This design was run with modified .lib files in place of the original ASAP7 PDK's. Gate delays, capacitances and power were changed (see the excerpt below), so these are not the results of the original ASAP7. The PDK's .lef, .gds and wire RC files are unchanged.

File: src/rtl/sharpen_pkg.sv
// Shared definitions for the horizontal sharpening stream: pixel geometry,
// the line-state encoding and the per-lane saturation helper.
package sharpen_pkg;

  localparam int PIX_W  = 8;
  localparam int LANES  = 4;
  localparam int WORD_W = 32;

  // GAIN*c - l - r spans -510 .. 1785 for GAIN <= 7, which fits 12 signed bits.
  localparam int SUM_W = 12;

  typedef enum logic [1:0] {
    EMPTY = 2'd0,  // no word held
    HOLD  = 2'd1,  // cur held, waiting for its right neighbour
    FLUSH = 2'd2   // last word of the line held, right edge replicated
  } state_t;

  // Saturate a signed lane sum into [0, ceiling].
  function automatic logic [PIX_W-1:0] clamp_pix(
    input logic signed [SUM_W-1:0] s,
    input logic [PIX_W-1:0]        ceiling
  );
    logic [PIX_W-1:0]        r;
    logic signed [SUM_W-1:0] ceil_ext;
    ceil_ext = $signed({{(SUM_W-PIX_W){1'b0}}, ceiling});
    if (s < 0) begin
      r = '0;
    end else if (s > ceil_ext) begin
      r = ceiling;
    end else begin
      r = s[PIX_W-1:0];
    end
    return r;
  endfunction

endpackage

File: src/rtl/sharpen_lane.sv
// One pixel of the sharpening kernel: GAIN*centre - left - right, clamped
// to [0, ceiling]. Purely combinational.
module sharpen_lane
  import sharpen_pkg::*;
#(
  parameter int GAIN = 3
) (
  input  logic [PIX_W-1:0] left_px,
  input  logic [PIX_W-1:0] centre_px,
  input  logic [PIX_W-1:0] right_px,
  input  logic [PIX_W-1:0] ceiling,
  output logic [PIX_W-1:0] result
);

  logic signed [SUM_W-1:0] gain_ext;
  logic signed [SUM_W-1:0] c_ext;
  logic signed [SUM_W-1:0] l_ext;
  logic signed [SUM_W-1:0] r_ext;
  logic signed [SUM_W-1:0] sum;

  assign gain_ext = SUM_W'(GAIN);
  assign c_ext    = $signed({{(SUM_W-PIX_W){1'b0}}, centre_px});
  assign l_ext    = $signed({{(SUM_W-PIX_W){1'b0}}, left_px});
  assign r_ext    = $signed({{(SUM_W-PIX_W){1'b0}}, right_px});

  // Kernel sum then saturation into the lane ceiling.
  always_comb begin
    sum    = gain_ext * c_ext - l_ext - r_ext;
    result = clamp_pix(sum, ceiling);
  end

endmodule

File: src/rtl/sharpen_row_stream.sv
// Streaming 1-D horizontal sharpening stage. Each 32-bit input word carries
// four pixels (lane 0 = leftmost). A word is emitted once its right
// neighbour arrives; the last word of a line is emitted from FLUSH with its
// right edge replicated, and the first word of a line replicates its left
// edge.
//
// Handshake: a word moves across an interface on a rising edge where both
// valid and ready are high. A producer holding valid keeps its data stable
// until that edge; valid without ready has no effect.
module sharpen_row_stream
  import sharpen_pkg::*;
#(
  parameter int LINE_WORDS = 16,
  parameter int GAIN       = 3,
  parameter int CNT_W      = 8
) (
  input  logic                clk,
  input  logic                rst_n,
  input  logic                clr,
  input  logic [WORD_W-1:0]   clamp_mask,
  input  logic                in_valid,
  output logic                in_ready,
  input  logic [WORD_W-1:0]   in_data,
  output logic                out_valid,
  input  logic                out_ready,
  output logic [WORD_W-1:0]   out_data,
  output logic                out_last,
  output logic [1:0]          state_dbg
);

  state_t             state_q;
  state_t             state_d;
  logic [CNT_W-1:0]   col_q;
  logic [CNT_W-1:0]   col_d;
  logic [WORD_W-1:0]  cur_q;
  logic [PIX_W-1:0]   prev_px_q;

  logic               out_free;
  logic               accept;
  logic               load_first;
  logic               shift;
  logic               emit;
  logic               emit_last;
  logic [PIX_W-1:0]   next_px;
  logic [WORD_W-1:0]  f_word;

  // The output register can take a new word when empty or being drained.
  assign out_free  = !out_valid || out_ready;
  // Gated by rst_n so nothing is offered to the feeder while in reset.
  assign in_ready  = rst_n && (state_q != FLUSH) && out_free;
  assign accept    = in_valid && in_ready;
  assign state_dbg = state_q;

  // F(prev_px, cur, next_px): four kernel lanes with a neighbour chain that
  // crosses lane boundaries inside the word and borrows prev_px / next_px
  // at the ends.
  for (genvar i = 0; i < LANES; i++) begin : g_lane
    logic [PIX_W-1:0] left_px;
    logic [PIX_W-1:0] right_px;
    logic [PIX_W-1:0] lane_res;

    if (i == 0) begin : g_left_edge
      assign left_px = prev_px_q;
    end else begin : g_left_in
      assign left_px = cur_q[PIX_W*(i-1) +: PIX_W];
    end

    if (i == LANES-1) begin : g_right_edge
      assign right_px = next_px;
    end else begin : g_right_in
      assign right_px = cur_q[PIX_W*(i+1) +: PIX_W];
    end

    sharpen_lane #(
      .GAIN (GAIN)
    ) u_lane (
      .left_px   (left_px),
      .centre_px (cur_q[PIX_W*i +: PIX_W]),
      .right_px  (right_px),
      .ceiling   (clamp_mask[PIX_W*i +: PIX_W]),
      .result    (lane_res)
    );

    assign f_word[PIX_W*i +: PIX_W] = lane_res;
  end

  // Next-state, column and datapath-control decode.
  always_comb begin
    state_d    = state_q;
    col_d      = col_q;
    load_first = 1'b0;
    shift      = 1'b0;
    emit       = 1'b0;
    emit_last  = 1'b0;
    next_px    = in_data[PIX_W-1:0];
    case (state_q)
      EMPTY: begin
        if (accept) begin
          load_first = 1'b1;
          col_d      = CNT_W'(1);
          state_d    = HOLD;
        end
      end
      HOLD: begin
        if (accept) begin
          emit  = 1'b1;
          shift = 1'b1;
          if (col_q == CNT_W'(LINE_WORDS-1)) begin
            col_d   = '0;
            state_d = FLUSH;
          end else begin
            col_d = col_q + CNT_W'(1);
          end
        end
      end
      FLUSH: begin
        next_px = cur_q[WORD_W-1 -: PIX_W];
        if (out_free) begin
          emit      = 1'b1;
          emit_last = 1'b1;
          state_d   = EMPTY;
        end
      end
      default: begin
        state_d = EMPTY;
        col_d   = '0;
      end
    endcase
  end

  // Line state: FSM, column counter, held word and its left neighbour.
  always_ff @(posedge clk or negedge rst_n) begin
    if (!rst_n) begin
      state_q   <= EMPTY;
      col_q     <= '0;
      cur_q     <= '0;
      prev_px_q <= '0;
    end else if (clr) begin
      state_q <= EMPTY;
      col_q   <= '0;
    end else begin
      state_q <= state_d;
      col_q   <= col_d;
      if (load_first) begin
        cur_q     <= in_data;
        prev_px_q <= in_data[PIX_W-1:0];
      end else if (shift) begin
        prev_px_q <= cur_q[WORD_W-1 -: PIX_W];
        cur_q     <= in_data;
      end
    end
  end

  // Output register: load on emit, drop valid once drained, hold otherwise.
  always_ff @(posedge clk or negedge rst_n) begin
    if (!rst_n) begin
      out_valid <= 1'b0;
      out_data  <= '0;
      out_last  <= 1'b0;
    end else if (clr) begin
      out_valid <= 1'b0;
      out_last  <= 1'b0;
    end else if (emit) begin
      out_valid <= 1'b1;
      out_data  <= f_word;
      out_last  <= emit_last;
    end else if (out_ready) begin
      out_valid <= 1'b0;
    end
  end

endmodule
File: config.mk
export PLATFORM = asap7
export DESIGN_NAME = sharpen_row_stream
export DESIGN_NICKNAME = d
export VERILOG_FILES = /design/src/rtl/sharpen_pkg.sv /design/src/rtl/sharpen_lane.sv /design/src/rtl/sharpen_row_stream.sv
export SDC_FILE = /design/constraint.sdc
export NUM_CORES = 1
export LEC_CHECK = 0
export ABC_CLOCK_PERIOD_IN_PS = 1020
export BC_NLDM_LIB_FILES = /design/modified/asap7sc7p5t_AO_RVT_FF_nldm_211120.lib /design/modified/asap7sc7p5t_INVBUF_RVT_FF_nldm_220122.lib /design/modified/asap7sc7p5t_OA_RVT_FF_nldm_211120.lib /design/modified/asap7sc7p5t_SIMPLE_RVT_FF_nldm_211120.lib /design/modified/asap7sc7p5t_SEQ_RVT_FF_nldm_220123.lib
export BUFFER_PORTS_ARGS = -buffer_cell BUFx2_ASAP7_75t_R
export CORE_MARGIN = 1.5
export CORE_UTILIZATION = 40
export CORNER = BC
export DETAILED_ROUTE_END_ITERATION = 10
export PLACE_DENSITY_LB_ADDON = 0.12
export SLEW_MARGIN = 30
export SYNTH_ARGS = -nofsm -noshare
export SYNTH_HDL_FRONTEND = slang
export SYNTH_HIERARCHICAL = 1
export SYNTH_MINIMUM_KEEP_SIZE = 0
export SYNTH_SLANG_ARGS = --single-unit
File: constraint.sdc
# times in ps, capacitances in fF
create_clock -name clk -period 1020 [get_ports clk]
set_input_delay 102 -clock clk [delete_from_list [all_inputs] [get_ports clk]]
set_output_delay 102 -clock clk [all_outputs]
set_load 1 [all_outputs]
File: asap7_excerpts/config.mk
# Some lines of asap7/config.mk
# The design's config.mk overrides what is set with ?=.
export DONT_USE_CELLS          = *x1p*_ASAP7* *xp*_ASAP7*
export DONT_USE_CELLS          += SDF* ICG*
export IO_PLACER_H             ?= M4
export IO_PLACER_V             ?= M5
export PLACE_DENSITY ?= 0.60
export MIN_ROUTING_LAYER       ?= M2
export MIN_CLK_ROUTING_LAYER   ?= M4
export MAX_ROUTING_LAYER       ?= M7
File: asap7_excerpts/tech.lef
# Some lines of asap7/lef/asap7_tech_1x_201209.lef
LAYER M2
  TYPE ROUTING ;
  DIRECTION HORIZONTAL ;
  WIDTH 0.018 ;
  PITCH 0.045 0.036 ;
END M2
LAYER M3
  TYPE ROUTING ;
  DIRECTION VERTICAL ;
  PITCH 0.036 ;
  WIDTH 0.018 ;
END M3
LAYER M4
  TYPE ROUTING ;
  DIRECTION HORIZONTAL ;
  PITCH 0.048 ;
  WIDTH 0.024 ;
END M4
LAYER M5
  TYPE ROUTING ;
  DIRECTION VERTICAL ;
  PITCH 0.048 ;
  WIDTH 0.024 ;
END M5
LAYER M6
  TYPE ROUTING ;
  DIRECTION HORIZONTAL ;
  PITCH 0.064 ;
  WIDTH 0.032 ;
END M6
LAYER M7
  TYPE ROUTING ;
  DIRECTION VERTICAL ;
  PITCH 0.064 ;
  WIDTH 0.032 ;
  TYPE ROUTING ;
  DIRECTION VERTICAL ;
END M7
# Some lines of asap7/lef/asap7sc7p5t_28_R_1x_220121a.lef
SITE asap7sc7p5t
  CLASS CORE ;
  SIZE 0.054 BY 0.270 ;
END asap7sc7p5t
File: asap7_excerpts/setRC.tcl
# Some lines of asap7/setRC.tcl
# Resistance in kohm and capacitance in fF, per um of wire. Final timing uses extracted values instead.
set_layer_rc -layer M2 -resistance 4.62311E-02 -capacitance 1.84542E-01
set_layer_rc -layer M3 -resistance 3.63251E-02 -capacitance 1.53955E-01
set_layer_rc -layer M4 -resistance 2.03083E-02 -capacitance 1.89434E-01
set_layer_rc -layer M5 -resistance 1.93005E-02 -capacitance 1.71593E-01
set_layer_rc -layer M6 -resistance 1.18619E-02 -capacitance 1.76146E-01
set_layer_rc -layer M7 -resistance 1.25311E-02 -capacitance 1.47030E-01
set_wire_rc -signal -resistance 3.23151E-02 -capacitance 1.73323E-01
set_wire_rc -clock -resistance 5.13971E-02 -capacitance 1.44549E-01
File: asap7_excerpts/modified/cells.lib
/* Modified .lib (not the original ASAP7 values) */
/* Excerpt of the modified library that the flow read. Cells: for some kinds of gate, the type with
   the most instances after synthesis of the first run. It also covers part of the worst setup path
   after synthesis of the first run. Delay tables are given for some arcs of that path, cut to the
   rows and columns near its slews and loads. Of an arc's conditions, only those that set its delay
   on the path are kept. The other tables are samples, cut to their first index points. All files
   have the units and conditions of the first. Everything else is left out. */
/* /design/modified/asap7sc7p5t_AO_RVT_FF_nldm_211120.lib (modified) */
library (asap7sc7p5t_AO_RVT_FF_nldm_211120) {
  delay_model : table_lookup;
  capacitive_load_unit (1,ff);
  leakage_power_unit : "1pW";
  time_unit : "1ps";
  voltage_unit : "1V";
  nom_voltage : 0.77;
  lu_table_template (delay_template_7x7_x1) {
    variable_1 : input_net_transition;
    variable_2 : total_output_net_capacitance;
  }
  power_lut_template (power_template_7x7_x1) {
    variable_1 : input_transition_time;
    variable_2 : total_output_net_capacitance;
  }
  cell (AO21x1_ASAP7_75t_R) {
    area : 0.08748;
    leakage_power () {
      value : 229.642;
    }
    pin (Y) {
      direction : output;
      function : "(A1 * A2) + (B)";
      internal_power () {
        related_pin : "B";
        when : "(!A1 * !A2)";
        rise_power (power_template_7x7_x1) {
          index_1 ("5, 10, 20");
          index_2 ("0.72, 1.44, 2.88");
          values ( \
            "0.0871941, 0.0912961, 0.0948535", \
            "0.0830074, 0.0863828, 0.0900648", \
            "0.080556, 0.0836157, 0.0875042" \
          );
        }
      }
    }
    pin (A1) {
      direction : input;
      capacitance : 0.607608;
      rise_capacitance : 0.607608;
      fall_capacitance : 0.599365;
    }
    pin (A2) {
      direction : input;
      capacitance : 0.62149;
      rise_capacitance : 0.62149;
      fall_capacitance : 0.621321;
    }
    pin (B) {
      direction : input;
      capacitance : 0.621774;
      rise_capacitance : 0.614282;
      fall_capacitance : 0.621774;
    }
  }
  cell (AO32x1_ASAP7_75t_R) {
    area : 0.11664;
    pin (Y) {
      direction : output;
      function : "(A1 * A2 * A3) + (B1 * B2)";
      timing () {
        related_pin : "B2";
        timing_sense : positive_unate;
        timing_type : combinational;
        when : "(A1 * A2 * !A3 * B1)";
        cell_fall (delay_template_7x7_x1) {
          index_1 ("5, 10");
          index_2 ("1.44, 2.88");
          values ( \
            "20.1465, 23.6895", \
            "21.372, 24.9063" \
          );
        }
      }
    }
    pin (A1) {
      direction : input;
      capacitance : 0.544814;
      rise_capacitance : 0.540012;
      fall_capacitance : 0.544814;
    }
    pin (A2) {
      direction : input;
      capacitance : 0.460342;
      rise_capacitance : 0.460342;
      fall_capacitance : 0.45706;
    }
    pin (A3) {
      direction : input;
      capacitance : 0.507099;
      rise_capacitance : 0.507099;
      fall_capacitance : 0.503555;
    }
    pin (B1) {
      direction : input;
      capacitance : 0.476191;
      rise_capacitance : 0.475456;
      fall_capacitance : 0.476191;
    }
    pin (B2) {
      direction : input;
      capacitance : 0.434227;
      rise_capacitance : 0.434227;
      fall_capacitance : 0.429196;
    }
  }
}
/* /design/modified/asap7sc7p5t_INVBUF_RVT_FF_nldm_220122.lib (modified) */
library (asap7sc7p5t_INVBUF_RVT_FF_nldm_211120) {
  lu_table_template (delay_template_7x7_x1) {
    variable_1 : input_net_transition;
    variable_2 : total_output_net_capacitance;
  }
  cell (BUFx2_ASAP7_75t_R) {
    area : 0.0729;
    leakage_power () {
      value : 148.733;
    }
    pin (Y) {
      direction : output;
      function : "A";
    }
    pin (A) {
      direction : input;
      capacitance : 0.790548;
      rise_capacitance : 0.790548;
      fall_capacitance : 0.790087;
    }
  }
  cell (BUFx6f_ASAP7_75t_R) {
    area : 0.1458;
    pin (Y) {
      direction : output;
      function : "A";
      timing () {
        related_pin : "A";
        timing_sense : positive_unate;
        timing_type : combinational;
        cell_rise (delay_template_7x7_x1) {
          index_1 ("20, 40, 80");
          index_2 ("11.52, 23.04");
          values ( \
            "20.9209, 26.6179", \
            "24.6951, 30.39", \
            "29.6392, 35.3431" \
          );
        }
      }
    }
    pin (A) {
      direction : input;
      capacitance : 1.82643;
      rise_capacitance : 1.82643;
      fall_capacitance : 1.82158;
    }
  }
  cell (INVx1_ASAP7_75t_R) {
    area : 0.04374;
    leakage_power () {
      value : 71.7556;
    }
    pin (Y) {
      direction : output;
      function : "!A";
      timing () {
        related_pin : "A";
        timing_sense : negative_unate;
        timing_type : combinational;
        cell_rise (delay_template_7x7_x1) {
          index_1 ("5, 10, 20, 40");
          index_2 ("0.72, 1.44, 2.88, 5.76, 11.52");
          values ( \
            "7.51617, 10.3741, 15.9704, 27.0082, 49.0721", \
            "9.65508, 12.8077, 18.3788, 29.4742, 51.4935", \
            "12.6821, 16.8697, 23.4685, 34.5697, 56.5191", \
            "16.9106, 22.4639, 31.3034, 44.6886, 66.9858" \
          );
        }
      }
    }
    pin (A) {
      direction : input;
      capacitance : 0.670042;
      rise_capacitance : 0.670004;
      fall_capacitance : 0.670042;
    }
  }
}
/* /design/modified/asap7sc7p5t_OA_RVT_FF_nldm_211120.lib (modified) */
library (asap7sc7p5t_OA_RVT_FF_nldm_211120) {
  lu_table_template (delay_template_7x7_x1) {
    variable_1 : input_net_transition;
    variable_2 : total_output_net_capacitance;
  }
  cell (OA211x2_ASAP7_75t_R) {
    area : 0.11664;
    leakage_power () {
      value : 223.036;
    }
    pin (Y) {
      direction : output;
      function : "(A1 * B * C) + (A2 * B * C)";
      timing () {
        related_pin : "B";
        timing_sense : positive_unate;
        timing_type : combinational;
        when : "(A1 * A2 * C)";
        cell_fall (delay_template_7x7_x1) {
          index_1 ("10, 20");
          index_2 ("1.44, 2.88");
          values ( \
            "25.7968, 28.5286", \
            "28.7681, 31.5038" \
          );
        }
      }
    }
    pin (A1) {
      direction : input;
      capacitance : 0.660223;
      rise_capacitance : 0.6547;
      fall_capacitance : 0.660223;
    }
    pin (A2) {
      direction : input;
      capacitance : 0.695911;
      rise_capacitance : 0.695482;
      fall_capacitance : 0.695911;
    }
    pin (B) {
      direction : input;
      capacitance : 0.533161;
      rise_capacitance : 0.533161;
      fall_capacitance : 0.524955;
    }
    pin (C) {
      direction : input;
      capacitance : 0.545658;
      rise_capacitance : 0.545658;
      fall_capacitance : 0.535753;
    }
  }
}
/* /design/modified/asap7sc7p5t_SIMPLE_RVT_FF_nldm_211120.lib (modified) */
library (asap7sc7p5t_SIMPLE_RVT_FF_nldm_250407) {
  lu_table_template (delay_template_7x7) {
    variable_1 : input_net_transition;
    variable_2 : total_output_net_capacitance;
  }
  power_lut_template (power_template_7x7) {
    variable_1 : input_transition_time;
    variable_2 : total_output_net_capacitance;
  }
  cell (AND2x2_ASAP7_75t_R) {
    area : 0.08748;
    cell_leakage_power : 220.249;
    leakage_power () {
      value : 220.249;
    }
    pin (Y) {
      direction : output;
      function : "(A * B)";
    }
    pin (A) {
      direction : input;
      capacitance : 0.565527;
      rise_capacitance : 0.565527;
      fall_capacitance : 0.554236;
    }
    pin (B) {
      direction : input;
      capacitance : 0.577011;
      rise_capacitance : 0.576139;
      fall_capacitance : 0.577011;
    }
  }
  cell (AND4x2_ASAP7_75t_R) {
    area : 0.11664;
    pin (Y) {
      direction : output;
      function : "(A * B * C * D)";
      timing () {
        related_pin : "A";
        timing_sense : positive_unate;
        timing_type : combinational;
        cell_fall (delay_template_7x7) {
          index_1 ("5, 10, 20, 40");
          index_2 ("1.44, 2.88, 5.76");
          values ( \
            "17.0234, 19.9965, 25.176", \
            "19.4414, 22.418, 27.6123", \
            "23.6518, 26.6678, 31.8818", \
            "29.4414, 32.6363, 38.0112" \
          );
        }
      }
    }
    pin (A) {
      direction : input;
      capacitance : 0.656848;
      rise_capacitance : 0.655768;
      fall_capacitance : 0.656848;
    }
    pin (B) {
      direction : input;
      capacitance : 0.613642;
      rise_capacitance : 0.613642;
      fall_capacitance : 0.602716;
    }
    pin (C) {
      direction : input;
      capacitance : 0.611367;
      rise_capacitance : 0.611367;
      fall_capacitance : 0.600087;
    }
    pin (D) {
      direction : input;
      capacitance : 0.629098;
      rise_capacitance : 0.629098;
      fall_capacitance : 0.616871;
    }
  }
  cell (FAx1_ASAP7_75t_R) {
    area : 0.20412;
    cell_leakage_power : 199.239;
    leakage_power () {
      value : 199.239;
    }
    pin (CON) {
      direction : output;
      function : "(!A * !B) + (!A * !CI) + (!B * !CI)";
      internal_power () {
        related_pin : "CI";
        rise_power (power_template_7x7) {
          index_1 ("5, 10");
          index_2 ("0.72, 1.44");
          values ( \
            "0.456675, 0.45982", \
            "0.449954, 0.454886" \
          );
        }
      }
    }
    pin (SN) {
      direction : output;
      function : "(A * B * !CI) + (A * !B * CI) + (!A * B * CI) + (!A * !B * !CI)";
      timing () {
        related_pin : "CON";
        timing_sense : negative_unate;
        timing_type : combinational_fall;
        when : "(A * B * !CI)";
        cell_fall (delay_template_7x7) {
          index_1 ("40, 80");
          index_2 ("0.72, 1.44");
          values ( \
            "18.8068, 24.2546", \
            "23.4168, 30.6456" \
          );
        }
      }
    }
    pin (A) {
      direction : input;
      capacitance : 2.4928;
      rise_capacitance : 2.4928;
      fall_capacitance : 2.49051;
    }
    pin (B) {
      direction : input;
      capacitance : 2.73522;
      rise_capacitance : 2.73123;
      fall_capacitance : 2.73522;
    }
    pin (CI) {
      direction : input;
      capacitance : 2.01457;
      rise_capacitance : 2.01183;
      fall_capacitance : 2.01457;
    }
  }
  cell (NAND2x1_ASAP7_75t_R) {
    area : 0.08748;
    cell_leakage_power : 184.748;
    leakage_power () {
      value : 184.748;
    }
    pin (Y) {
      direction : output;
      function : "(!A) + (!B)";
      timing () {
        related_pin : "B";
        timing_sense : negative_unate;
        timing_type : combinational;
        cell_fall (delay_template_7x7) {
          index_1 ("5, 10, 20");
          index_2 ("0.72, 1.44");
          values ( \
            "8.0258, 10.4432", \
            "9.81907, 12.714", \
            "11.8918, 15.7347" \
          );
        }
      }
    }
    pin (A) {
      direction : input;
      capacitance : 1.20846;
      rise_capacitance : 1.20846;
      fall_capacitance : 1.17075;
    }
    pin (B) {
      direction : input;
      capacitance : 1.21022;
      rise_capacitance : 1.20841;
      fall_capacitance : 1.21022;
    }
  }
  cell (NOR2x1_ASAP7_75t_R) {
    area : 0.08748;
    cell_leakage_power : 70.1855;
    leakage_power () {
      value : 70.1855;
    }
    pin (Y) {
      direction : output;
      function : "(!A * !B)";
      timing () {
        related_pin : "A";
        timing_sense : negative_unate;
        timing_type : combinational;
        cell_rise (delay_template_7x7) {
          index_1 ("5, 10");
          index_2 ("0.72, 1.44, 2.88");
          values ( \
            "8.71783, 11.145, 15.8923", \
            "10.2837, 12.7884, 17.5594" \
          );
        }
      }
    }
    pin (A) {
      direction : input;
      capacitance : 1.59058;
      rise_capacitance : 1.53702;
      fall_capacitance : 1.59058;
    }
    pin (B) {
      direction : input;
      capacitance : 1.61212;
      rise_capacitance : 1.61212;
      fall_capacitance : 1.60926;
    }
  }
  cell (OR3x1_ASAP7_75t_R) {
    area : 0.08748;
    cell_leakage_power : 156.534;
    leakage_power () {
      value : 156.534;
    }
    pin (Y) {
      direction : output;
      function : "(A) + (B) + (C)";
      timing () {
        related_pin : "A";
        timing_sense : positive_unate;
        timing_type : combinational;
        cell_rise (delay_template_7x7) {
          index_1 ("5, 10");
          index_2 ("0.72, 1.44, 2.88");
          values ( \
            "8.58756, 10.3768, 13.7306", \
            "9.79729, 11.5888, 14.949" \
          );
        }
      }
    }
    pin (A) {
      direction : input;
      capacitance : 0.712528;
      rise_capacitance : 0.712528;
      fall_capacitance : 0.711189;
    }
    pin (B) {
      direction : input;
      capacitance : 0.668374;
      rise_capacitance : 0.655591;
      fall_capacitance : 0.668374;
    }
    pin (C) {
      direction : input;
      capacitance : 0.704432;
      rise_capacitance : 0.690148;
      fall_capacitance : 0.704432;
    }
  }
  cell (TIEHIx1_ASAP7_75t_R) {
    area : 0.04374;
    cell_leakage_power : 1.61726;
    leakage_power () {
      value : 1.61726;
    }
    pin (H) {
      direction : output;
      function : "1";
    }
  }
  cell (XNOR2x2_ASAP7_75t_R) {
    area : 0.16038;
    cell_leakage_power : 256.246;
    leakage_power () {
      value : 256.246;
    }
    pin (Y) {
      direction : output;
      function : "(A * B) + (!A * !B)";
      timing () {
        related_pin : "A";
        timing_sense : non_unate;
        timing_type : combinational;
        cell_rise (delay_template_7x7) {
          index_1 ("5, 10, 20");
          index_2 ("1.44, 2.88");
          values ( \
            "20.3206, 22.5426", \
            "21.4529, 23.6802", \
            "23.4346, 25.6591" \
          );
        }
      }
    }
    pin (A) {
      direction : input;
      capacitance : 1.21211;
      rise_capacitance : 1.20493;
      fall_capacitance : 1.21211;
    }
    pin (B) {
      direction : input;
      capacitance : 1.13606;
      rise_capacitance : 1.13606;
      fall_capacitance : 1.0284;
    }
  }
}
/* /design/modified/asap7sc7p5t_SEQ_RVT_FF_nldm_220123.lib (modified) */
library (asap7sc7p5t_SEQ_RVT_FF_nldm_220123) {
  lu_table_template (delay_template_7x7) {
    variable_1 : input_net_transition;
    variable_2 : total_output_net_capacitance;
  }
  power_lut_template (passive_power_template_7x1) {
    variable_1 : input_transition_time;
  }
  cell (DFFASRHQNx1_ASAP7_75t_R) {
    area : 0.37908;
    leakage_power () {
      value : 505.278;
    }
    pin (QN) {
      direction : output;
      function : "IQN";
      timing () {
        related_pin : "CLK";
        timing_sense : non_unate;
        timing_type : rising_edge;
        cell_fall (delay_template_7x7) {
          index_1 ("5, 10");
          index_2 ("0.72, 1.44");
          values ( \
            "48.2096, 53.3817", \
            "50.2321, 55.4108" \
          );
        }
      }
    }
    pin (CLK) {
      direction : input;
      capacitance : 0.618877;
      rise_capacitance : 0.618877;
      fall_capacitance : 0.618638;
      internal_power () {
        when : "(!D * !RESETN * !SETN * !QN)";
        rise_power (passive_power_template_7x1) {
          index_1 ("5, 10, 20");
          values ( \
            "0.257565, 0.253838, 0.250228" \
          );
        }
      }
    }
    pin (D) {
      direction : input;
      capacitance : 0.766818;
      rise_capacitance : 0.766818;
      fall_capacitance : 0.763229;
    }
    pin (RESETN) {
      direction : input;
      capacitance : 0.987578;
      rise_capacitance : 0.987578;
      fall_capacitance : 0.984373;
    }
    pin (SETN) {
      direction : input;
      capacitance : 1.43229;
      rise_capacitance : 1.4294;
      fall_capacitance : 1.43229;
    }
    ff (IQN,IQNN) {
      clear : "!SETN";
      clocked_on : "CLK";
      next_state : "!D";
      preset : "!RESETN";
    }
  }
}
# results with the modified .lib
== Use of the excerpt's cells after synthesis of the first run ==
Instances and area
  INVx1: number 191, total area 8.354 µm²
  AO21x1: number 112, total area 9.798 µm²
  DFFASRHQNx1: number 84, total area 31.843 µm²
  AND2x2: number 75, total area 6.561 µm²
  OA211x2: number 71, total area 8.281 µm²
  FAx1: number 48, total area 9.798 µm²
  NAND2x1: number 48, total area 4.199 µm²
  XNOR2x2: number 40, total area 6.415 µm²
  BUFx2: number 26, total area 1.895 µm²
  NOR2x1: number 24, total area 2.100 µm²
  OR3x1: number 23, total area 2.012 µm²
  AO32x1: number 16, total area 1.866 µm²
  BUFx6f: number 11, total area 1.604 µm²
  AND4x2: number 4, total area 0.467 µm²
  TIEHIx1: number 1, total area 0.044 µm²
  types not in the excerpt (33): number 394, total area 52.517 µm²
  all cells: number 1168, total area 147.754 µm²

== Slew, load and delay along the worst setup path after synthesis of the first run ==
Ideal clock, no wire load.
Launch
  path type: reg2reg
  launch clock arrival: 0.0 ps
Arcs
  DFFASRHQNx1: pins CLK to QN, edge in and out rise to fall, slew at the input 0.0 ps, load capacitance 0.67 fF, cell delay 45.8 ps
  INVx1: pins A to Y, edge in and out fall to rise, slew at the input 18.5 ps, load capacitance 6.93 fF, cell delay 38.3 ps
  INVx1: pins A to Y, edge in and out rise to fall, slew at the input 63.6 ps, load capacitance 4.55 fF, cell delay 40.7 ps
  FAx1: pins B to CON, edge in and out fall to rise, slew at the input 51.7 ps, load capacitance 2.49 fF, cell delay 51.5 ps
  FAx1: pins CON to SN, edge in and out rise to fall, slew at the input 69.9 ps, load capacitance 0.67 fF, cell delay 21.8 ps
  INVx1: pins A to Y, edge in and out fall to rise, slew at the input 37.0 ps, load capacitance 1.87 fF, cell delay 24.2 ps
  AOI21x1: pins B to Y, edge in and out rise to fall, slew at the input 29.6 ps, load capacitance 2.64 fF, cell delay 12.8 ps
  FAx1: pins CI to CON, edge in and out fall to rise, slew at the input 22.6 ps, load capacitance 4.19 fF, cell delay 50.6 ps
  FAx1: pins CI to CON, edge in and out rise to fall, slew at the input 98.1 ps, load capacitance 2.46 fF, cell delay 52.2 ps
  FAx1: pins CON to SN, edge in and out fall to rise, slew at the input 69.1 ps, load capacitance 0.67 fF, cell delay 27.3 ps
  INVx1: pins A to Y, edge in and out rise to fall, slew at the input 52.2 ps, load capacitance 2.74 fF, cell delay 28.7 ps
  FAx1: pins B to CON, edge in and out fall to rise, slew at the input 36.0 ps, load capacitance 2.68 fF, cell delay 47.2 ps
  FAx1: pins CI to SN, edge in and out rise to fall, slew at the input 68.3 ps, load capacitance 4.22 fF, cell delay 121.5 ps
  NAND2x1: pins A to Y, edge in and out fall to rise, slew at the input 97.6 ps, load capacitance 1.71 fF, cell delay 48.0 ps
  OA211x2: pins B to Y, edge in and out rise to rise, slew at the input 52.3 ps, load capacitance 1.21 fF, cell delay 26.1 ps
  AOI22x1: pins B2 to Y, edge in and out rise to fall, slew at the input 10.3 ps, load capacitance 1.83 fF, cell delay 9.7 ps
  AO21x1: pins B to Y, edge in and out fall to fall, slew at the input 17.6 ps, load capacitance 0.43 fF, cell delay 14.5 ps
  AO32x1: pins B2 to Y, edge in and out fall to fall, slew at the input 5.2 ps, load capacitance 1.64 fF, cell delay 20.7 ps
  AND4x2: pins A to Y, edge in and out fall to fall, slew at the input 11.2 ps, load capacitance 2.01 fF, cell delay 21.1 ps
  OAI21x1: pins A2 to Y, edge in and out fall to rise, slew at the input 11.5 ps, load capacitance 4.71 fF, cell delay 18.5 ps
  BUFx6f: pins A to Y, edge in and out rise to rise, slew at the input 31.2 ps, load capacitance 12.09 fF, cell delay 23.3 ps
  NAND2x1: pins B to Y, edge in and out rise to fall, slew at the input 16.8 ps, load capacitance 0.52 fF, cell delay 10.3 ps
  OA211x2: pins B to Y, edge in and out fall to fall, slew at the input 12.6 ps, load capacitance 0.54 fF, cell delay 24.9 ps
  OA211x2: pins C to Y, edge in and out fall to fall, slew at the input 8.5 ps, load capacitance 0.62 fF, cell delay 25.2 ps
  AO21x2: pins B to Y, edge in and out fall to fall, slew at the input 8.7 ps, load capacitance 0.76 fF, cell delay 15.4 ps
At the end point
  data arrival time: 820.1 ps
  data required time: 1013.3 ps
  path slack: 193.2 ps

# results with the modified .lib
==> results.cfg, run 1 <==
[outcome]
status = completed

[min_path]
hold_path.class = in -> async

[cells_and_area]
final_net_count = 1452
area_delta_synth_final_pct = 9.99
fill_cells = 1997
final_cell_mix = INVx1, AO21x1, BUFx2, DFFASRHQNx1, TIEHIx1
drive_above_1_share = 0.372
final_common_cell = INVx1
diodes = 0

[floorplanning]
core_region_area_sq_um = 362
die_h_um = 22.2
die_w_um = 22.2
initial_utilization = 0.408
row_count = 70
die-area_sq_um = 494
io_pins = 106

[sta]
skew_ps = 6.07
setup_violations = 0
maxSlewViolCount = 0
period_share = 0.930
hold_viol = 0
worstMarginPinSlew_ps = 210
rsz0062_at_grt = no
setup_tns_ps = 0
max_slew_margin = 0.344
period_minus_slack_ps = 949
fmax_ghz = 1.05

[clock_network]
post-cts-setup-buffers = 0
clk_latency_ps = 61
cts_tree = built
ctsHoldBuffers = 0
post_cts_resized = 0
root_buffer = BUFx4
clkSlewWorstSetupHoldPaths_ps = 26
htree_levels = 3
cts.sinks = 84
clock_path_buffers = 2
cts_made_buffers = 9

[routing]
ant_nets = 0
vias = 11400
finalWirelength_um = 3550
drt_iter0_drc = 267
via_per_inst = 7.71
drtPass1Iterations = 4
wl_per_cell_um = 2.40
drc_errors = 0

[grt]
grt_pass1_wl_um = 5440
grt_max_degree = 52
first_global_vias = 10100
grt_usage = 0.0872
grt-ovfl-total = 0

[worst_setup_path]
max_stage_delay_ps = 142
crit_chain = INVx1 > INVx1 > FAx1 > INVx1 > AOI21x1 > FAx1 > FAx1 > INVx1 > FAx1 > FAx1 > NAND2x1 > OA211x2 > AOI22x1 > AO21x1 > AO32x1 > AND4x2 > OAI21x1 > AND2x2 > OA21x2 > OA211x2 > AO21x2
end_kind = flip-flop
reg2reg_depth = 21
start_kind = flip-flop
critPathKind = reg -> reg
crit_top_cell = FAx1
crit_required_ps = 1062
worstPathArrival_ps = 991
slowest_stage = FAx1
crit_fanout = 15

[yosys]
synth.avg_cell_area_sq_um = 0.127
async_reset_ff_frac = 1.00
ys.flop_type = DFFASRHQNx1
yosysSeqAreaShare = 0.216
ys_seq_elements = 84
synth_warnings = 36
ys_types = 48
syn_inst = 1168
syn_area_sq_um = 148

[flow_run]
maxCapViolCount = 0

[place]
dp_hpwl_um = 2780
port_buffers = 105
globalplace.congestion = 0.563
==> per-layer routing <==
layer,vias up,wire (um),track usage
M6,0,0,0
M5,0,47,0.0110
M1,4263,-,-
M2,6581,1540,0.221
M3,529,1650,0.165
M7,-,0,0
M4,43,316,0.0293
==> worst max-delay path: cells and delay by family (launching register included) <==
family,cells,cell delay [ps]
buf+inv,4,146
fa+ha+maj,5,420
compound gates,9,179
simple gates,3,122
flops,1,56
==> state kept, by name (all words and copies together), names as in the netlist <==
| name | flops |
|---|---|
| cur_q | 32 |
| out_data | 32 |
| col_q | 8 |
| g_lane.left_px | 8 |
| state_dbg | 2 |
| out_last | 1 |
| out_valid | 1 |
==> layout make-up <==
class                   instances  area [sq um]  share of cell area
inverters                     202          9.04              0.0556
repair buffers                113          8.65              0.0532
multi-input cells             841           103               0.634
clock inverters                 5         0.773             0.00476
flip-flops and latches         84          31.8               0.196
clock buffers                  11          1.39             0.00852
tie cells                      84          3.67              0.0226
well taps                     140          4.08              0.0251
==> cell usage after synthesis (all sizes together) (27+ instances only) <==
library cell | instances | area, sq um
AND2 | 87 | 8.31
AND3 | 43 | 3.99
AO21 | 145 | 13.2
BUF | 40 | 3.76
DFFASRHQN | 84 | 31.8
FA | 48 | 9.80
INV | 202 | 9.04
NAND2 | 48 | 4.20
OA21 | 33 | 3.37
OA211 | 71 | 8.28
OAI21 | 27 | 3.15
XNOR2 | 48 | 7.81
==> final timing paths <==
kind	from	to	slack [ps]
setup / recovery	cur_q[16]$_DFFE_PN0P_	out_data[17]$_DFFE_PN0P_	71
hold / removal	rst_n	out_data[3]$_DFFE_PN0P_	48
setup reg to reg	cur_q[16]$_DFFE_PN0P_	out_data[17]$_DFFE_PN0P_	71
hold reg to reg	col_q[5]$_DFFE_PN0P_	col_q[5]$_DFFE_PN0P_	55
max in group asynchronous	rst_n	out_data[6]$_DFFE_PN0P_	814
min in group clk	clr	out_valid$_DFFE_PN0P_	52
==> metrics by stage <==
| step | cells | area, sq um | hold WS (ps) | util | setup slack (ps) |
|---|---|---|---|---|---|
| finish | 1480 | 163 | 47.6 | 0.449 | 71.3 |
| global route | 1480 | 163 | 44.6 | 0.449 | 27.1 |
| CTS | 1478 | 162 | 47.4 | 0.447 | 58.9 |
| detailed placement | 1462 | 160 | 54.0 | 0.441 | 68.1 |
| global placement | 1462 | 160 | 53.7 | 0.441 | 73.0 |
| floorplan | 1251 | 151 | 51.0 | - | 193 |
==> cells by family after synthesis <==
group / count (synthesis) / synth area share
adders and majority gates: 64 / 0.0805
xor gates and xnor gates: 60 / 0.0659
other: 1 / 0.000296
AOI/OAI and AO/OA: 417 / 0.345
buffers and inverters: 242 / 0.0866
DFF: 84 / 0.216
and+or+nand+nor: 300 / 0.206
Power of run 1 is left out: the tool's default activity adds up to more than one toggle a clock period on the data nets, which glitch-free logic cannot reach.
==> inputs of run 2 (changes only) <==
ABC_AREA = 1   (was unset)
BUFFER_PORTS_ARGS = -buffer_cell BUFx4_ASAP7_75t_R   (was -buffer_cell BUFx2_ASAP7_75t_R)
# results with the modified .lib
==> results.cfg, run 2 <==
[place]
place_worst_setup_slack_ps = 225
globalplace.congestion = 0.557
port_buffers = 105
dp_hpwl_um = 2390

[sta]
rsz0062_at_grt = no
max_slew_margin = 0.331
setup_tns_ps = 0
fmax_ghz = 1.23
holdWs_ps = 46.3
skew_ps = 6.46
worstMarginPinSlew_ps = 214
period_minus_slack_ps = 810
fin_ws_ps = 210
period_share = 0.795
setup_violations = 0
maxSlewViolCount = 0
hold_viol = 0

[grt]
grt_pass1_wl_um = 4520
grt-ovfl-total = 0
grt_usage = 0.0751
grt_max_degree = 47
first_global_vias = 8833

[routing]
vias = 9461
wl_m3_um = 1320
ant_nets = 0
finalWirelength_um = 2810
drtPass1Iterations = 3
drc_errors = 0
dr_wl_m4_um = 188
drt-m2-wl_um = 1240
via_per_inst = 6.52
drt_iter0_drc = 148
wl_per_cell_um = 1.94

[floorplanning]
initial_utilization = 0.407
row_count = 68
die_h_um = 21.6
die_w_um = 21.6
die-area_sq_um = 468
io_pins = 106
core_region_area_sq_um = 341

[worst_setup_path]
critPathKind = reg -> reg
crit_start = cur_q[18]$_DFFE_PN0P_
r2r_start = cur_q[18]$_DFFE_PN0P_
end_kind = flip-flop
r2r_end = out_data[23]$_DFFE_PN0P_
reg2reg_depth = 18
crit_required_ps = 1059
worstPathArrival_ps = 850
crit_fanout = 8
crit_end = out_data[23]$_DFFE_PN0P_
start_kind = flip-flop
reg2reg_setup_slack_ps = 210

[clock_network]
clkSlewWorstSetupHoldPaths_ps = 30
clk_latency_ps = 60
post-cts-setup-buffers = 0
ctsHoldBuffers = 0
cts_made_buffers = 9
cts_tree = built
post_cts_resized = 0
htree_levels = 3
cts.sinks = 84
clock_path_buffers = 2
root_buffer = BUFx4

[yosys]
synth_top_area_share = 0.229
syn_area_sq_um = 139
synth_commonest_cells = INVx1, AOI21x1, OAI21x1, NOR2x1, DFFASRHQNx1
synth.avg_cell_area_sq_um = 0.123
ys_seq_elements = 84
synth_area_leader_cell = DFFASRHQNx1
synth_warnings = 36
yosysSeqAreaShare = 0.229
yosysMostFrequentCell = INVx1
async_reset_ff_frac = 1.00
ys_types = 34
synthTopCellsByArea = DFFASRHQNx1, AOI21x1, OAI21x1, INVx1, XOR2x2
syn_inst = 1134
ys.flop_type = DFFASRHQNx1

[cells_and_area]
final_common_cell = INVx1
final_net_count = 1427
top_regs = cur_q x32, out_data x32
diodes = 0
drive_above_1_share = 0.248
area_delta_synth_final_pct = 13.4
final_cell_mix = INVx1, AOI21x1, BUFx4, OAI21x1, NOR2x1

[flow_run]
maxCapViolCount = 0

[outcome]
status = completed

[min_path]
hold_path.class = in -> async
==> run 2: layout make-up <==
cell class              instances  area (sq um)
clock buffers                   9         0.919
flip-flops and latches         84          31.8
well taps                     136          3.97
inverters                     275          12.6
multi-input cells             743          91.4
fillers                      1903           183
clock inverters                 7          1.62
repair buffers                113          11.6
tie cells                      84          3.67
==> run 2: worst min path at each step <==
stage	startpoint	end	slack [ps]	cells after the start
after floorplan	col_q[3]$_DFFE_PN0P_	col_q[3]$_DFFE_PN0P_	46	1
after global placement	col_q[3]$_DFFE_PN0P_	col_q[3]$_DFFE_PN0P_	48	1
after detailed placement	col_q[3]$_DFFE_PN0P_	col_q[3]$_DFFE_PN0P_	48	1
after CTS	rst_n	col_q[2]$_DFFE_PN0P_	47	1
after global routing	rst_n	col_q[2]$_DFFE_PN0P_	44	1
final	rst_n	col_q[2]$_DFFE_PN0P_	46	1
==> run 2: per-layer routing <==
metal  up-vias  global-route usage  part of all wire
M7           -                   0                 0
M6           0                   0                 0
M5           0              0.0140             0.020
M4          55              0.0200             0.067
M3         333               0.142              0.47
M2        5369               0.191              0.44
M1        3704                   -                 -
==> run 2: worst max-delay path: stages, from the launching register on <==
cell and delay [ps]:
DFFASRHQNx1 67, INVx1 47, INVx1 45, FAx1 102, FAx1 117, FAx1 45, INVx1 25, FAx1 45
FAx1 110, AO22x1 32, OA22x2 20, OAI21x1 7, AND2x2 23, AOI21x1 7, AOI21x1 11, AOI211x1 39
AOI211x1 16, INVx1 16, OAI21x1 11
==> run 2: per-stage QoR <==
stage / instance area [sq um] / util / cells
after floorplan: 143 / - / 1217
after global placement: 155 / 0.453 / 1432
after detailed placement: 155 / 0.453 / 1432
after CTS: 157 / 0.461 / 1448
after global routing: 158 / 0.462 / 1451
final: 158 / 0.462 / 1451
==> run 2: logic make-up after synthesis <==
group / synth area share
XOR/XNOR: 0.119
flip-flops: 0.229
adder cells (fa/ha/maj): 0.0743
other: 0.000315
AO/OA/AOI/OAI: 0.329
AND/OR/NAND/NOR: 0.135
buffers and inverters: 0.113
Power of run 2 is left out for the same reason.
==> inputs of run 3 (changes only) <==
ABC_AREA = 0   (was 1)
ABC_CLOCK_PERIOD_IN_PS = 790   (was 1020)
clock period = 790 ps   (was 1020 ps; I/O delays follow)
# results with the modified .lib
==> results.cfg, run 3 (synthesis results as in run 1) <==
[worst_setup_path]
end_kind = flip-flop
slowest_stage = FAx1
crit_top_cell = FAx1
worstPathArrival_ps = 820
r2r_end = out_data[26]$_DFFE_PN0P_
crit_required_ps = 845
crit_chain = INVx2 > INVx2 > FAx1 > FAx1 > BUFx3 > FAx1 > INVx1 > FAx1 > FAx1 > BUFx3 > NAND2x1 > OA211x2 > AOI22x1 > AO31x2 > AO32x1 > AND4x2 > OAI21x1 > AND2x2 > OA21x2 > OA211x2 > AO21x2
reg2reg_depth = 21
critPathKind = reg -> reg
start_kind = flip-flop
r2r_start = cur_q[26]$_DFFE_PN0P_
max_stage_delay_ps = 79
reg2reg_setup_slack_ps = 25
crit_fanout = 15

[floorplanning]
die_h_um = 22.2
io_pins = 106
core_region_area_sq_um = 362
row_count = 70
die-area_sq_um = 494
die_w_um = 22.2
initial_utilization = 0.408

[clock_network]
cts.sinks = 84
root_buffer = BUFx4
htree_levels = 3
post_cts_resized = 0
clk_latency_ps = 59
clock_path_buffers = 2
clkSlewWorstSetupHoldPaths_ps = 26
cts_tree = built
cts_made_buffers = 9

[grt]
grt-ovfl-total = 0
grt_max_degree = 84
grt_usage = 0.0888
first_global_vias = 10200
grt_pass1_wl_um = 5530

[outcome]
status = completed

[routing]
finalWirelength_um = 3600
vias = 11600
wl_per_cell_um = 2.35
ant_nets = 0
drtPass1Iterations = 4
drc_errors = 0
drt_iter0_drc = 194
via_per_inst = 7.57

[sta]
hold_viol = 0
fmax_ghz = 1.31
skew_ps = 5.47
holdWs_ps = 9.99
setup_tns_ps = 0
period_minus_slack_ps = 765
setup_violations = 0
maxSlewViolCount = 0
period_share = 0.968
rsz0062_at_grt = yes
max_slew_margin = 0.350
worstMarginPinSlew_ps = 208

[place]
dp_hpwl_um = 2870
globalplace.congestion = 0.576
port_buffers = 105
dp.cells = 1493

[cells_and_area]
final_common_cell = INVx1
diodes = 0
fill_cells = 2007
top_regs = cur_q x32, out_data x32
final_net_count = 1502
area_delta_synth_final_pct = 15.1
final_cell_mix = INVx1, BUFx4, AO21x1, DFFASRHQNx1, TIEHIx1
drive_above_1_share = 0.412
finalNonFillerCells = 1530

[flow_run]
maxCapViolCount = 0

[min_path]
hold_path.class = in -> async
-- run 3: repair_timing --
action	CTS	global route
hold buffers	0	0
pin swaps	10	11
gates cloned	0	0
endpoints found under the setup margin	32	32
setup buffers	11	10
-- run 3: worst max-delay path, delay by kind of cell (launching register included) --
kind / cells / cell delay, ps
AOI/OAI and AO/OA: 8 / 168
adders and majority gates: 5 / 308
buffers and inverters: 5 / 115
DFF: 1 / 69
and+or+nand+nor: 3 / 94
-- run 3: layout make-up --
| class | count | area (sq um) | share of cell area |
|---|---|---|---|
| Inverter | 202 | 9.39 | 0.0552 |
| Clock buffer | 11 | 1.39 | 0.00814 |
| Tap cell | 140 | 4.08 | 0.0240 |
| Timing Repair Buffer | 163 | 15.8 | 0.0932 |
| Sequential cell | 84 | 31.8 | 0.187 |
| Tie cell | 84 | 3.67 | 0.0216 |
| Multi-Input combinational cell | 841 | 103 | 0.606 |
| Clock inverter | 5 | 0.773 | 0.00454 |
-- run 3: metal layers --
metal / routed length (um) / vias up / global-route usage
M7: 0 / - / 0
M6: 0 / 0 / 0
M2: 1470 / 6586 / 0.215
M5: 66 / 0 / 0.0147
M1: - / 4363 / -
M4: 297 / 67 / 0.0235
M3: 1770 / 560 / 0.179
-- run 3: worst max path at each step --
stage	slack [ps]	to	from	cells after the start
final	25	out_data[26]$_DFFE_PN0P_	cur_q[26]$_DFFE_PN0P_	21
after global routing	-2	out_data[22]$_DFFE_PN0P_	cur_q[19]$_DFFE_PN0P_	20
after CTS	1	out_data[24]$_DFFE_PN0P_	cur_q[24]$_DFFE_PN0P_	22
after detailed placement	-68	out_data[8]$_DFFE_PN0P_	cur_q[10]$_DFFE_PN0P_	19
after global placement	-64	out_data[13]$_DFFE_PN0P_	cur_q[10]$_DFFE_PN0P_	19
after floorplan	-5	out_data[14]$_DFFE_PN0P_	cur_q[11]$_DFFE_PN0P_	20
-- run 3: stage by stage --
step,cell area (sq um),setup slack [ps],util
5_1_grt,170,-1.96,0.469
2_1_floorplan,152,-4.84,-
6_report,170,25.1,0.469
3_5_place_dp,166,-68.2,0.458
3_3_place_gp,166,-64.0,0.458
4_1_cts,169,1.19,0.467
Power of run 3 is left out for the same reason.
